--- config.mk ---
export PLATFORM = asap7
export DESIGN_NAME = writeback_unit
export DESIGN_NICKNAME = d
export VERILOG_FILES = /design/src/rtl/wb_pkg.sv /design/src/rtl/load_extender.sv /design/src/rtl/writeback_unit.sv
export SDC_FILE = /design/constraint.sdc
export NUM_CORES = 1
export LEC_CHECK = 0
export ABC_AREA = 1
export BUFFER_PORTS_ARGS = -buffer_cell BUFx2_ASAP7_75t_R
export CORE_MARGIN = 0.75
export CORE_UTILIZATION = 58
export CORNER = BC
export CTS_CLUSTER_SIZE = 14
export DETAILED_ROUTE_END_ITERATION = 8
export PLACE_DENSITY_LB_ADDON = 0.15
export SLEW_MARGIN = 20
export SYNTH_ARGS = -nofsm -noshare
export SYNTH_HDL_FRONTEND = slang
export SYNTH_SLANG_ARGS = --single-unit
--- constraint.sdc ---
# times in ps, capacitances in fF
create_clock -name clk -period 299 [get_ports clk]
set_clock_uncertainty 20 [all_clocks]
set_input_delay 14.95 -clock clk [delete_from_list [all_inputs] [get_ports clk]]
set_output_delay 14.95 -clock clk [all_outputs]
set_load 2 [all_outputs]
--- src/rtl/wb_pkg.sv ---
// Shared widths, load encodings and the holding-slot record for the writeback unit.
package wb_pkg;
    localparam int XLEN       = 32;
    localparam int REG_ADDR_W = 5;

    typedef enum logic [2:0] {
        LB  = 3'b000,
        LH  = 3'b001,
        LW  = 3'b010,
        LBU = 3'b100,
        LHU = 3'b101
    } load_funct3_e;

    typedef struct packed {
        logic [REG_ADDR_W-1:0] rd;
        logic [XLEN-1:0]       data;
        logic [2:0]            funct3;
        logic [1:0]            addr_lo;
        logic                  is_load;
    } wb_entry_t;

    // Round-robin pointer values: which source wins the next contested grant.
    localparam logic RR_ALU = 1'b0;
    localparam logic RR_MEM = 1'b1;
endpackage

--- src/rtl/load_extender.sv ---
// Picks the addressed byte/halfword out of an aligned memory word and sign/zero-extends it.
module load_extender
    import wb_pkg::*;
(
    input  logic [XLEN-1:0] data,
    input  logic [2:0]      funct3,
    input  logic [1:0]      addr_lo,
    output logic [XLEN-1:0] value,
    output logic            illegal
);
    logic [7:0]  byte_sel;
    logic [15:0] half_sel;

    // Halfwords only look at addr_lo[1]; misaligned low bit is ignored.
    assign byte_sel = 8'(data >> {addr_lo, 3'b000});
    assign half_sel = addr_lo[1] ? data[31:16] : data[15:0];

    always_comb begin
        value   = '0;
        illegal = 1'b0;
        case (funct3)
            LB:      value = {{(XLEN-8){byte_sel[7]}}, byte_sel};
            LH:      value = {{(XLEN-16){half_sel[15]}}, half_sel};
            LW:      value = data;
            LBU:     value = {{(XLEN-8){1'b0}}, byte_sel};
            LHU:     value = {{(XLEN-16){1'b0}}, half_sel};
            default: illegal = 1'b1;
        endcase
    end
endmodule

--- src/rtl/writeback_unit.sv ---
// Buffers ALU and load results in one slot each, arbitrates them round-robin and drives
// the register-file write port, counting every drained result in instret.
module writeback_unit
    import wb_pkg::*;
(
    input  logic                  clk,
    input  logic                  rst,
    input  logic                  flush,
    input  logic                  alu_valid,
    output logic                  alu_ready,
    input  logic [REG_ADDR_W-1:0] alu_rd,
    input  logic [XLEN-1:0]       alu_data,
    input  logic                  mem_valid,
    output logic                  mem_ready,
    input  logic [REG_ADDR_W-1:0] mem_rd,
    input  logic [XLEN-1:0]       mem_data,
    input  logic [2:0]            mem_funct3,
    input  logic [1:0]            mem_addr_lo,
    output logic [REG_ADDR_W-1:0] write_address,
    output logic [XLEN-1:0]       write_data,
    output logic                  write_enable,
    output logic                  illegal_load,
    output logic [63:0]           instret
);
    wb_entry_t             alu_slot_q, alu_slot_d, mem_slot_q, mem_slot_d, sel_entry;
    logic                  alu_full_q, alu_full_d, mem_full_q, mem_full_d;
    logic                  rr_ptr_q, rr_ptr_d;
    logic [REG_ADDR_W-1:0] write_address_q, write_address_d;
    logic [XLEN-1:0]       write_data_q, write_data_d;
    logic                  write_enable_q, write_enable_d;
    logic                  illegal_load_q, illegal_load_d;
    logic [63:0]           instret_q, instret_d;
    logic                  sel_alu, sel_mem, drain, contested;
    logic [XLEN-1:0]       ext_value, result;
    logic                  ext_illegal, bad_load;

    load_extender u_load_extender (
        .data    (sel_entry.data),
        .funct3  (sel_entry.funct3),
        .addr_lo (sel_entry.addr_lo),
        .value   (ext_value),
        .illegal (ext_illegal)
    );

    always_comb begin
        contested = alu_full_q && mem_full_q;
        sel_alu   = alu_full_q && (!mem_full_q || rr_ptr_q == RR_ALU);
        sel_mem   = mem_full_q && (!alu_full_q || rr_ptr_q == RR_MEM);
        sel_entry = sel_alu ? alu_slot_q : mem_slot_q;
        // A result selected during a flush is dropped, not retired.
        drain     = (sel_alu || sel_mem) && !flush;
        bad_load  = sel_entry.is_load && ext_illegal;
        result    = sel_entry.is_load ? ext_value : sel_entry.data;
        alu_ready = !flush && (!alu_full_q || sel_alu);
        mem_ready = !flush && (!mem_full_q || sel_mem);
    end

    always_comb begin
        alu_slot_d = alu_slot_q;
        alu_full_d = alu_full_q;
        mem_slot_d = mem_slot_q;
        mem_full_d = mem_full_q;
        if (flush) begin
            alu_full_d = 1'b0;
            mem_full_d = 1'b0;
        end else begin
            if (alu_valid && alu_ready) begin
                alu_full_d = 1'b1;
                alu_slot_d = '{rd: alu_rd, data: alu_data, funct3: 3'b000,
                               addr_lo: 2'b00, is_load: 1'b0};
            end else if (sel_alu) begin
                alu_full_d = 1'b0;
            end
            if (mem_valid && mem_ready) begin
                mem_full_d = 1'b1;
                mem_slot_d = '{rd: mem_rd, data: mem_data, funct3: mem_funct3,
                               addr_lo: mem_addr_lo, is_load: 1'b1};
            end else if (sel_mem) begin
                mem_full_d = 1'b0;
            end
        end
    end

    always_comb begin
        write_enable_d  = drain && !bad_load && (sel_entry.rd != '0);
        illegal_load_d  = drain && bad_load;
        write_address_d = write_enable_d ? sel_entry.rd : write_address_q;
        write_data_d    = write_enable_d ? result : write_data_q;
        instret_d       = drain ? instret_q + 64'd1 : instret_q;
        rr_ptr_d        = (drain && contested) ? ~rr_ptr_q : rr_ptr_q;
    end

    always_ff @(posedge clk or negedge rst) begin
        if (!rst) begin
            alu_slot_q      <= '0;
            alu_full_q      <= 1'b0;
            mem_slot_q      <= '0;
            mem_full_q      <= 1'b0;
            rr_ptr_q        <= RR_ALU;
            write_address_q <= '0;
            write_data_q    <= '0;
            write_enable_q  <= 1'b0;
            illegal_load_q  <= 1'b0;
            instret_q       <= '0;
        end else begin
            alu_slot_q      <= alu_slot_d;
            alu_full_q      <= alu_full_d;
            mem_slot_q      <= mem_slot_d;
            mem_full_q      <= mem_full_d;
            rr_ptr_q        <= rr_ptr_d;
            write_address_q <= write_address_d;
            write_data_q    <= write_data_d;
            write_enable_q  <= write_enable_d;
            illegal_load_q  <= illegal_load_d;
            instret_q       <= instret_d;
        end
    end

    assign write_address = write_address_q;
    assign write_data    = write_data_q;
    assign write_enable  = write_enable_q;
    assign illegal_load  = illegal_load_q;
    assign instret       = instret_q;
endmodule

; Word-level counts from Yosys, hierarchy flattened
; Index checks and enable logic that the tools add are counted.
[totals]
latchBits = 0
mem_count = 0
in_bits = 84
elab_cells = 63
out_inout_bits = 105
romBits = 0
ram_bits = 0
ff_bits = 186
[classes]
reduce_logical = 29
eq_ne = 4
div = 0
mul = 0
n_mux = 11
n_addsub = 1
bitwise = 2
magnitude_cmp = 0
shifts = 1
[op_table]
columns = cell, n
row1 = one-hot mux 32 bit (5 select lines), 1
row2 = "adder 64 x 1 -> 64 bit, second input constant", 1
row3 = 2-to-1 mux 43 bit, 1
row4 = 2-to-1 mux 32 bit, 1
row5 = right shift 32 x 5 -> 8 bit, 1
row6 = 2-to-1 mux 16 bit, 1
row7 = logical AND 1 bit, 13
row8 = 2-to-1 mux 1 bit, 7
row9 = "equality test 3 bit, second input constant", 2
row10 = nonzero test 3 bit, 2
row11 = logical OR 1 bit, 5
row12 = nonzero test 5 bit, 1
row13 = OR reduction 5 bit, 1
row14 = zero test 1 bit, 4
row15 = AND reduction 2 bit, 2
row16 = "equality test 3 x 1 -> 1 bit, second input constant", 1
row17 = "equality test 3 x 2 -> 1 bit, second input constant", 1
row18 = zero test 3 bit, 1
row19 = inverter 1 bit, 2

; Longest topological paths before layout
; Gate-level depths: netlist (run 1).
[depth]
depth_word = 11
mapped_depth = 11
ltp_nobuf = 10

; Cells and area by module
; A second synthesis (run 1) with hierarchy kept.
[hier_totals]
hier_cells = 1347
hier_area_um2 = 175.616
[by_module_without_submodules]
columns = module, cells_each, instances, area_each_um2
row1 = writeback_unit, 1155, 1, 157.654
row2 = load_extender, 192, 1, 17.963

; Least setup slack after synthesis (run 1)
; Ideal clock, no wire load.
[synth_path]
kind = reg2reg
startpoint = register mem_full_q
endpoint = register write_address_q[3] (netlist: write_address[3])
arrival_time_ps = 247.5
path_stages_with_launch = 12
n_path_buf = 3
setup_time_ps = 14.7
required_ps = 264.3
slack_ps = 16.8
synth_period_minus_slack_ps = 282.2
path_cell_list = DFFASRHQNx1 > NOR2x2 > NOR2x2 > BUFx12f > BUFx3 > OAI21x1 > NOR2x1 > NAND2x1 > OAI21x1 > BUFx3 > NAND2x1 > OA21x2
[synth_via]
elab_chain_len = 11
elab_cells_between_ends = 19
classes_between = 4 x eq/ne / 2 x mux / 13 x reduce/logical
[synth_rtl]
columns = element, line_no
row1 = start: declaration, writeback_unit.sv:26  ; logic alu_full_q, alu_full_d, mem_full_q, mem_full_d;
row2 = start signal: assignment, writeback_unit.sv:109  ; mem_full_q <= mem_full_d;
row3 = zero test 1 bit, writeback_unit.sv:47  ; sel_alu = alu_full_q && (!mem_full_q || rr_ptr_q == RR_ALU);
row4 = logical OR 1 bit, writeback_unit.sv:47
row5 = logical AND 1 bit, writeback_unit.sv:47
row6 = 2-to-1 mux 43 bit, writeback_unit.sv:49  ; sel_entry = sel_alu ? alu_slot_q : mem_slot_q;
row7 = "equality test 3 x 1 -> 1 bit, or another cell as far along", load_extender.sv:21  ; case (funct3)
row8 = OR reduction 5 bit (no source line), n/a
row9 = 2-to-1 mux 1 bit, load_extender.sv:21
row10 = logical AND 1 bit, writeback_unit.sv:52  ; bad_load = sel_entry.is_load && ext_illegal;
row11 = zero test 1 bit, writeback_unit.sv:85  ; write_enable_d = drain && !bad_load && (sel_entry.rd != '0);
row12 = logical AND 1 bit (2 in series), writeback_unit.sv:85
row13 = end signal: assignment, writeback_unit.sv:111  ; write_address_q <= write_address_d;
row14 = end: declaration, writeback_unit.sv:28  ; logic [REG_ADDR_W-1:0] write_address_q, write_address_d;
; Several ways; a longest one is shown, not always the timed one.
; A chain may end at the register's enable or synchronous reset.

; Worst setup path after layout (run 1)
[layout_path]
startpoint = register mem_full_q
endpoint = register write_data_q[6] (netlist: write_data[6])
[layout_via]
elab_chain_len = 11
elab_cells_between_ends = 23
classes_between = 4 x eq/ne / 1 x shift / 5 x mux / 13 x reduce/logical
[layout_rtl]
columns = element, line_no
row1 = "parallel branches: the longest is 11 deep, another holds 2-to-1 mux 43 bit", n/a
row2 = end signal: assignment, writeback_unit.sv:112  ; write_data_q <= write_data_d;
row3 = end: declaration, writeback_unit.sv:29  ; logic [XLEN-1:0] write_data_q, write_data_d;
; Several ways; the timed one is not identified.

==> metrics, run 1 <==
status finished, violations left; failing checks negative hold slack; most frequent cells in the layout 608 x BUFx2, 194 x NOR2x1, 186 x DFFASRHQNx1, 186 x TIEHIx1, 161 x INVx1; Yosys reg bits 186; DR vias 14300; worst skew pair latency 67 ps; worst min path class input pin to async pin; routability cong. 0.624; 1st-iter DRT viols 345; Slew HR 30.4%; CTS tree done; crit path buf inv count 3; Least-Margin Pin Slew 223 ps; dpl cell area 181 um^2; dpl ws 4.39 ps; M4 wire len 719 um; Crit path largest cell delay 56 ps; clock sinks 186; Die Width 17.9 um; H-tree levels 4; CP top delay family simple AND/OR/NAND/NOR gates; post-DP HPWL 2.53 mm; Boundary Pins 189; Detail Route Antenna Nets 0; number of CTS-inserted buffers 17; Die ar. 321 um^2; nets 2012; crit start category flop; Worst EP required 328 ps; Slew Viols, Final 0; Routed WL 4.70 mm; ANT cells 0; Post-Layout Cell Count 2061; FP Rows 60; area taken by multi-input logic gates 74.7 um^2; f_max 3350 MHz; Seq/Total Area, Yosys 45.1%; GRT Overall Usage 15.4%; vias in the first global route 12300; wl on M2 1.31 mm; power density over the cells 15500 nW/um^2; Post-Syn Area per Cell 0.139 um^2; Synth warnings 1; Die Height 17.9 um; Storage cell area 70.5 um^2; top routing layer in use M6; area of the core 265 um^2; unique cell type count in the Yosys netlist 30; final-layout fill cell count 1027; Detailed Routing Iterations Pass 1 4; cell chain of the critical path NOR2x2 -> NOR2x2 -> BUFx6f -> NAND2x1 -> OAI21x1 -> NOR2x1 -> INVx1 -> OAI21x1 -> BUFx8 -> NOR2x1 -> AOI21x1; Worst Slack Setup Final 0.791 ps; CTS max path bufs 2; largest net degree at the start of global routing 58; total grt overflow 0; Netlist Area Pre-Place 156 um^2; crit share post-route 99.7%; share of layout cells above drive strength 1 42.2%; final setup fails 0; crit path time final 298 ps; CTS root buf BUFx4; Via density 6.92; Hold Vio Cnt, Final 1; CP endpoint kind flop; Port-buffer cells 188; Synth Instances 1126; hold slack final -0.544 ps; Syn-to-layout area delta 40.2%; commonest non-fill, non-tap cell in the layout BUFx2; fin area 219 um^2; Worst-path clk slew 19 ps; routed wl M3 2.49 mm; Placed Cells 1602; Arr. time, crit path 328 ps; critical-path maximum fanout 33; max_cap viols 0; peak supply drop 6510 uV; Slowest cell on crit path DFFASRHQNx1; worst setup path class flop to flop; first-pass GRT wire length 6.36 mm; P_leak 110 nW; drt drc 0; Avg WL per Cell 2.28 um; initial core utilization 58.9%; Finished Core Util 82.6%
logic make-up (layout without fill, tap and decap cells):
group	after synthesis	in the layout	synth area share, %
other	1	186	0.0280
DFF	186	186	45.1
buffers and inverters	209	839	6.99
xor gates and xnor gates	42	42	4.31
AOI/OAI and AO/OA	277	277	19.3
and+or+nand+nor	411	411	24.2
cell usage after synthesis:
cell type | n | area, um^2
INVx4 | 1 | 0.0875
NOR3x1 | 6 | 0.962
BUFx12f | 1 | 0.262
AND5x1 | 1 | 0.117
BUFx2 | 37 | 2.70
OR4x1 | 7 | 0.714
BUFx3 | 6 | 0.525
OAI21x1 | 35 | 4.08
AOI211x1 | 15 | 2.62
OR2x2 | 8 | 0.700
AND4x1 | 9 | 0.919
XOR2x2 | 41 | 6.58
AND2x2 | 62 | 5.42
TIEHIx1 | 1 | 0.0437
AO32x1 | 1 | 0.117
AND3x1 | 46 | 4.02
BUFx4 | 1 | 0.102
NOR2x2 | 4 | 0.583
XNOR2x2 | 1 | 0.160
OA21x2 | 21 | 2.14
NOR2x1 | 194 | 17.0
NAND2x1 | 60 | 5.25
NAND2x2 | 4 | 0.583
INVx2 | 1 | 0.0583
AO21x1 | 95 | 8.31
INVx1 | 161 | 7.04
BUFx6f | 1 | 0.146
NAND3x1 | 10 | 1.60
AOI21x1 | 110 | 12.8
DFFASRHQNx1 | 186 | 70.5
layer usage:
| layer | GRT usage [%] | up-vias |
|---|---|---|
| M1 | - | 4988 |
| M2 | 34.0 | 7434 |
| M3 | 34.2 | 1609 |
| M4 | 3.37 | 224 |
| M5 | 3.35 | 4 |
| M6 | 0 | 0 |
| M7 | 0 | - |
state kept, by name (all words and copies together), names as in the netlist:
register / cells
instret: 64
alu_slot_q: 37
write_address: 5
mem_full_q: 1
write_enable: 1
write_data: 32
mem_slot_q: 43
illegal_load: 1
rr_ptr_q: 1
alu_full_q: 1
repair_timing:
item	4_1_cts	5_1_grt
setup buffers	1	5
endpoints found under the hold margin	182	44
cloned	0	0
endpoints found under the setup margin	5	32
hold buffers	329	92
resized for setup	1	0
pin swaps	0	1
power breakdown:
| part | leakage [nW] | switching (W) | total (W) | internal (W) |
|---|---|---|---|---|
| Sequential | 21.3 | 0.000142 | 0.00117 | 0.00103 |
| Clock | 4.91 | 0.000412 | 0.000818 | 0.000406 |
| Combinational | 83.5 | 0.000790 | 0.00139 | 0.000603 |
| Total | 110 | 0.00134 | 0.00338 | 0.00204 |
worst min-delay path: cells and delay by family:
kind,cells,cell delay [ps]
buf+inv,6,93
final timing paths:
check / startpoint / endpoint / slack (ps) / depth (start not counted)
worst min register to register: write_data[17]$_DFFE_PN0P_ / write_data[17]$_DFFE_PN0P_ / 25 / 3
worst max-delay path: mem_full_q$_DFFE_PN0P_ / write_data[6]$_DFFE_PN0P_ / 0.8 / 11
max in group asynchronous: rst / mem_slot_q[20]$_DFFE_PN0P_ / 188 / 5
worst max register to register: mem_full_q$_DFFE_PN0P_ / write_data[6]$_DFFE_PN0P_ / 0.8 / 11
min in group clk: alu_data[26] / alu_slot_q[32]$_DFFE_PN0P_ / 1 / 7
worst min-delay path: rst / alu_slot_q[14]$_DFFE_PN0P_ / -0.5 / 6
final cells by class:
type / count / area share (%)
Tie cell: 186 / 3.72
Clock buffer: 20 / 1.80
Sequential cell: 186 / 32.2
Tap cell: 120 / 1.60
Timing Repair Buffer: 644 / 22.0
Multi-Input combinational cell: 730 / 34.1
Inverter: 163 / 3.28
Clock inverter: 12 / 1.27
per-stage QoR:
step / total power (W) / setup TNS, ps / hold slack, ps
2_1_floorplan: 0.00206 / 0 / -22.0
3_3_place_gp: 0.00233 / 0 / 9.62
3_5_place_dp: 0.00235 / 0 / 9.75
4_1_cts: 0.00328 / 0 / -24.4
5_1_grt: 0.00346 / -1.22 / -1.09
6_report: 0.00338 / 0 / -0.544
Power figures use the tool's default switching activity.
==> run 2: changes to the inputs <==
--- a/config.mk
+++ b/config.mk
@@ -7,8 +7,7 @@
 export LEC_CHECK = 0
 export ABC_AREA = 1
 export BUFFER_PORTS_ARGS = -buffer_cell BUFx2_ASAP7_75t_R
-export CORE_MARGIN = 0.75
-export CORE_UTILIZATION = 58
+export CORE_UTILIZATION = 59
 export CORNER = BC
 export CTS_CLUSTER_SIZE = 14
 export DETAILED_ROUTE_END_ITERATION = 8
@@ -16,4 +15,7 @@
 export SLEW_MARGIN = 20
 export SYNTH_ARGS = -nofsm -noshare
 export SYNTH_HDL_FRONTEND = slang
+export SYNTH_HIERARCHICAL = 1
+export SYNTH_MINIMUM_KEEP_SIZE = 0
 export SYNTH_SLANG_ARGS = --single-unit
+export TNS_END_PERCENT = 30
==> run 2 against run 1 <==
The flow finishes with violations (negative hold slack, negative setup slack). Critical endpoint is now write_data[2]$_DFFE_PN0P_. Largest power group unchanged. Largest cell class unchanged. Critical path type unchanged. Clock power barely moved. Critical path depth rose by 2. Maximum frequency fell by 4.3%.
==> metrics, run 2 <==
power density over the cells 14400 nW/um^2; Detail Route Antenna Nets 0; Port-buffer cells 188; Hold Vio Cnt, Final 1; CTS tree done; worst min path class input pin to flop; GRT Overall Usage 17.0%; first-pass GRT wire length 7.82 mm; Slew HR 25.4%; DR vias 16900; post-DP HPWL 3.02 mm; Placed Cells 1845; Via density 7.23; Least-Margin Pin Slew 239 ps; Synth warnings 33; worst skew pair latency 69 ps; Boundary Pins 189; initial core utilization 59.9%; most frequent cells in the layout 627 x BUFx2, 253 x NAND2x1, 223 x NOR2x1; CTS root buf BUFx4; Yosys reg bits 186; area of the core 293 um^2; ANT cells 0; Die ar. 371 um^2; share of layout cells above drive strength 1 39.5%; failing checks negative hold slack, negative setup slack; Netlist Area Pre-Place 176 um^2; Post-Layout Cell Count 2331; status finished, violations left; Worst EP required 341 ps; Finished Core Util 82.3%; M4 wire len 1.01 mm; drt drc 0; largest net degree at the start of global routing 63; top routing layer in use M7; f_max 3210 MHz; total grt overflow 0; crit start category flop; Synth top cells by count 254 x NAND2x1, 229 x NOR2x1, 186 x DFFASRHQNx1; Synth area leaders DFFASRHQNx1 40%, NAND2x1 13%, NOR2x1 11%; commonest non-fill, non-tap cell in the layout BUFx2; worst setup path class flop to flop; Post-synth top flop DFFASRHQNx1; FP Rows 63; Yosys top cell by area DFFASRHQNx1; Slew Viols, Final 0; Arr. time, crit path 353 ps; final setup fails 40; clock sinks 186; CP endpoint kind flop; crit path time final 311 ps; setup_tns -209 ps; Post-synth ARST share 100%; number of CTS-inserted buffers 17; routed wl M3 2.99 mm; Detailed Routing Iterations Pass 1 6; dpl cell area 201 um^2; Worst-path clk slew 21 ps; crit share post-route 104%; Avg WL per Cell 2.56 um; 1st-iter DRT viols 433; vias in the first global route 14500; P_leak 128 nW; CTS max path bufs 2; max_cap viols 0; H-tree levels 4; peak supply drop 7870 uV; Syn-to-layout area delta 37.3%; max FFs per register 64; wl on M2 1.56 mm; Seq/Total Area, Yosys 40.1%; critical-path maximum fanout 19; Die Width 19.3 um; unique cell type count in the Yosys netlist 28; fin area 241 um^2; routability cong. 0.610; Worst Slack Setup Final -12.4 ps; Synth Instances 1347; Die Height 19.3 um; most common cell in the netlist NAND2x1; nets 2276; Post-Syn Area per Cell 0.130 um^2; Yosys top cell area share 40.1%; Routed WL 5.98 mm; hold slack final -0.200 ps
## run 2: critical path: stages, from the launching register on
cell and delay, ps:
DFFASRHQNx1 55, BUFx3 21, INVx2 17, BUFx4f 29, AO21x1 21, OAI21x1 17, NAND2x1 21, NAND2x1 11
NAND2x1 14, AOI21x1 12, AND2x2 16, AO21x1 20, NAND2x1 13, NAND2x1 7
## run 2: logic make-up (layout without fill, tap and decap cells)
family          after synthesis  in the layout  synth area share (%)
simple gates                619            619                  32.7
buf+inv                     225            898                  7.54
xor+xnor                     44             44                  4.02
other cells                   1            186                0.0249
flops                       186            186                  40.1
compound gates              272            272                  15.6
## run 2: layout make-up
class | count | area (um^2)
multi-input cells | 935 | 92.2
well taps | 126 | 3.67
tie cells | 186 | 8.14
clock inverters | 13 | 2.51
clock buffers | 19 | 3.72
repair buffers | 692 | 52.5
inverters | 174 | 7.83
fillers | 1202 | 51.9
flip-flops and latches | 186 | 70.5
## run 2: path summary, 6_finish.rpt
kind	start	to	slack, ps	cells after the start
worst max-delay path	alu_full_q$_DFFE_PN0P_	write_data[2]$_DFFE_PN0P_	-12	13
worst min-delay path	mem_rd[4]	mem_slot_q[42]$_DFFE_PN0P_	-0.2	7
worst max register to register	alu_full_q$_DFFE_PN0P_	write_data[2]$_DFFE_PN0P_	-12	13
worst min register to register	write_data[22]$_DFFE_PN0P_	write_data[22]$_DFFE_PN0P_	30	3
max in group asynchronous	rst	instret[20]$_DFFE_PN0P_	178	5
min in group asynchronous	rst	alu_slot_q[36]$_DFFE_PN0P_	5	6
## run 2: where the power goes
group	switching (W)	internal [W]	leakage [nW]
combinational	0.000896	0.000678	102
clock	0.000433	0.000385	4.73
sequential	0.000126	0.000957	20.9
total	0.00146	0.00202	128
## run 2: layer usage
metal	GRT usage [%]	vias to the layer above
M3	35.6	2135
M6	0.170	2
M1	-	5662
M7	0.337	-
M2	36.7	8659
M5	6.00	6
M4	4.88	386
## run 2: repair_timing
item	in CTS	in global routing
hold buffers	378	62
setup endpoints to repair	0	68
setup buffers	0	13
resized for setup	0	19
endpoints found under the hold margin	157	31
## run 2: metrics by stage
step                total power [W]  hold slack [ps]  setup slack (ps)
floorplan                   0.00213            -22.0             -7.31
global placement            0.00238             9.69              5.70
CTS                         0.00330            -23.9             0.736
finish                      0.00348           -0.200             -12.4
global route                0.00353            -1.15             -11.4
detailed placement          0.00239             9.85              4.98
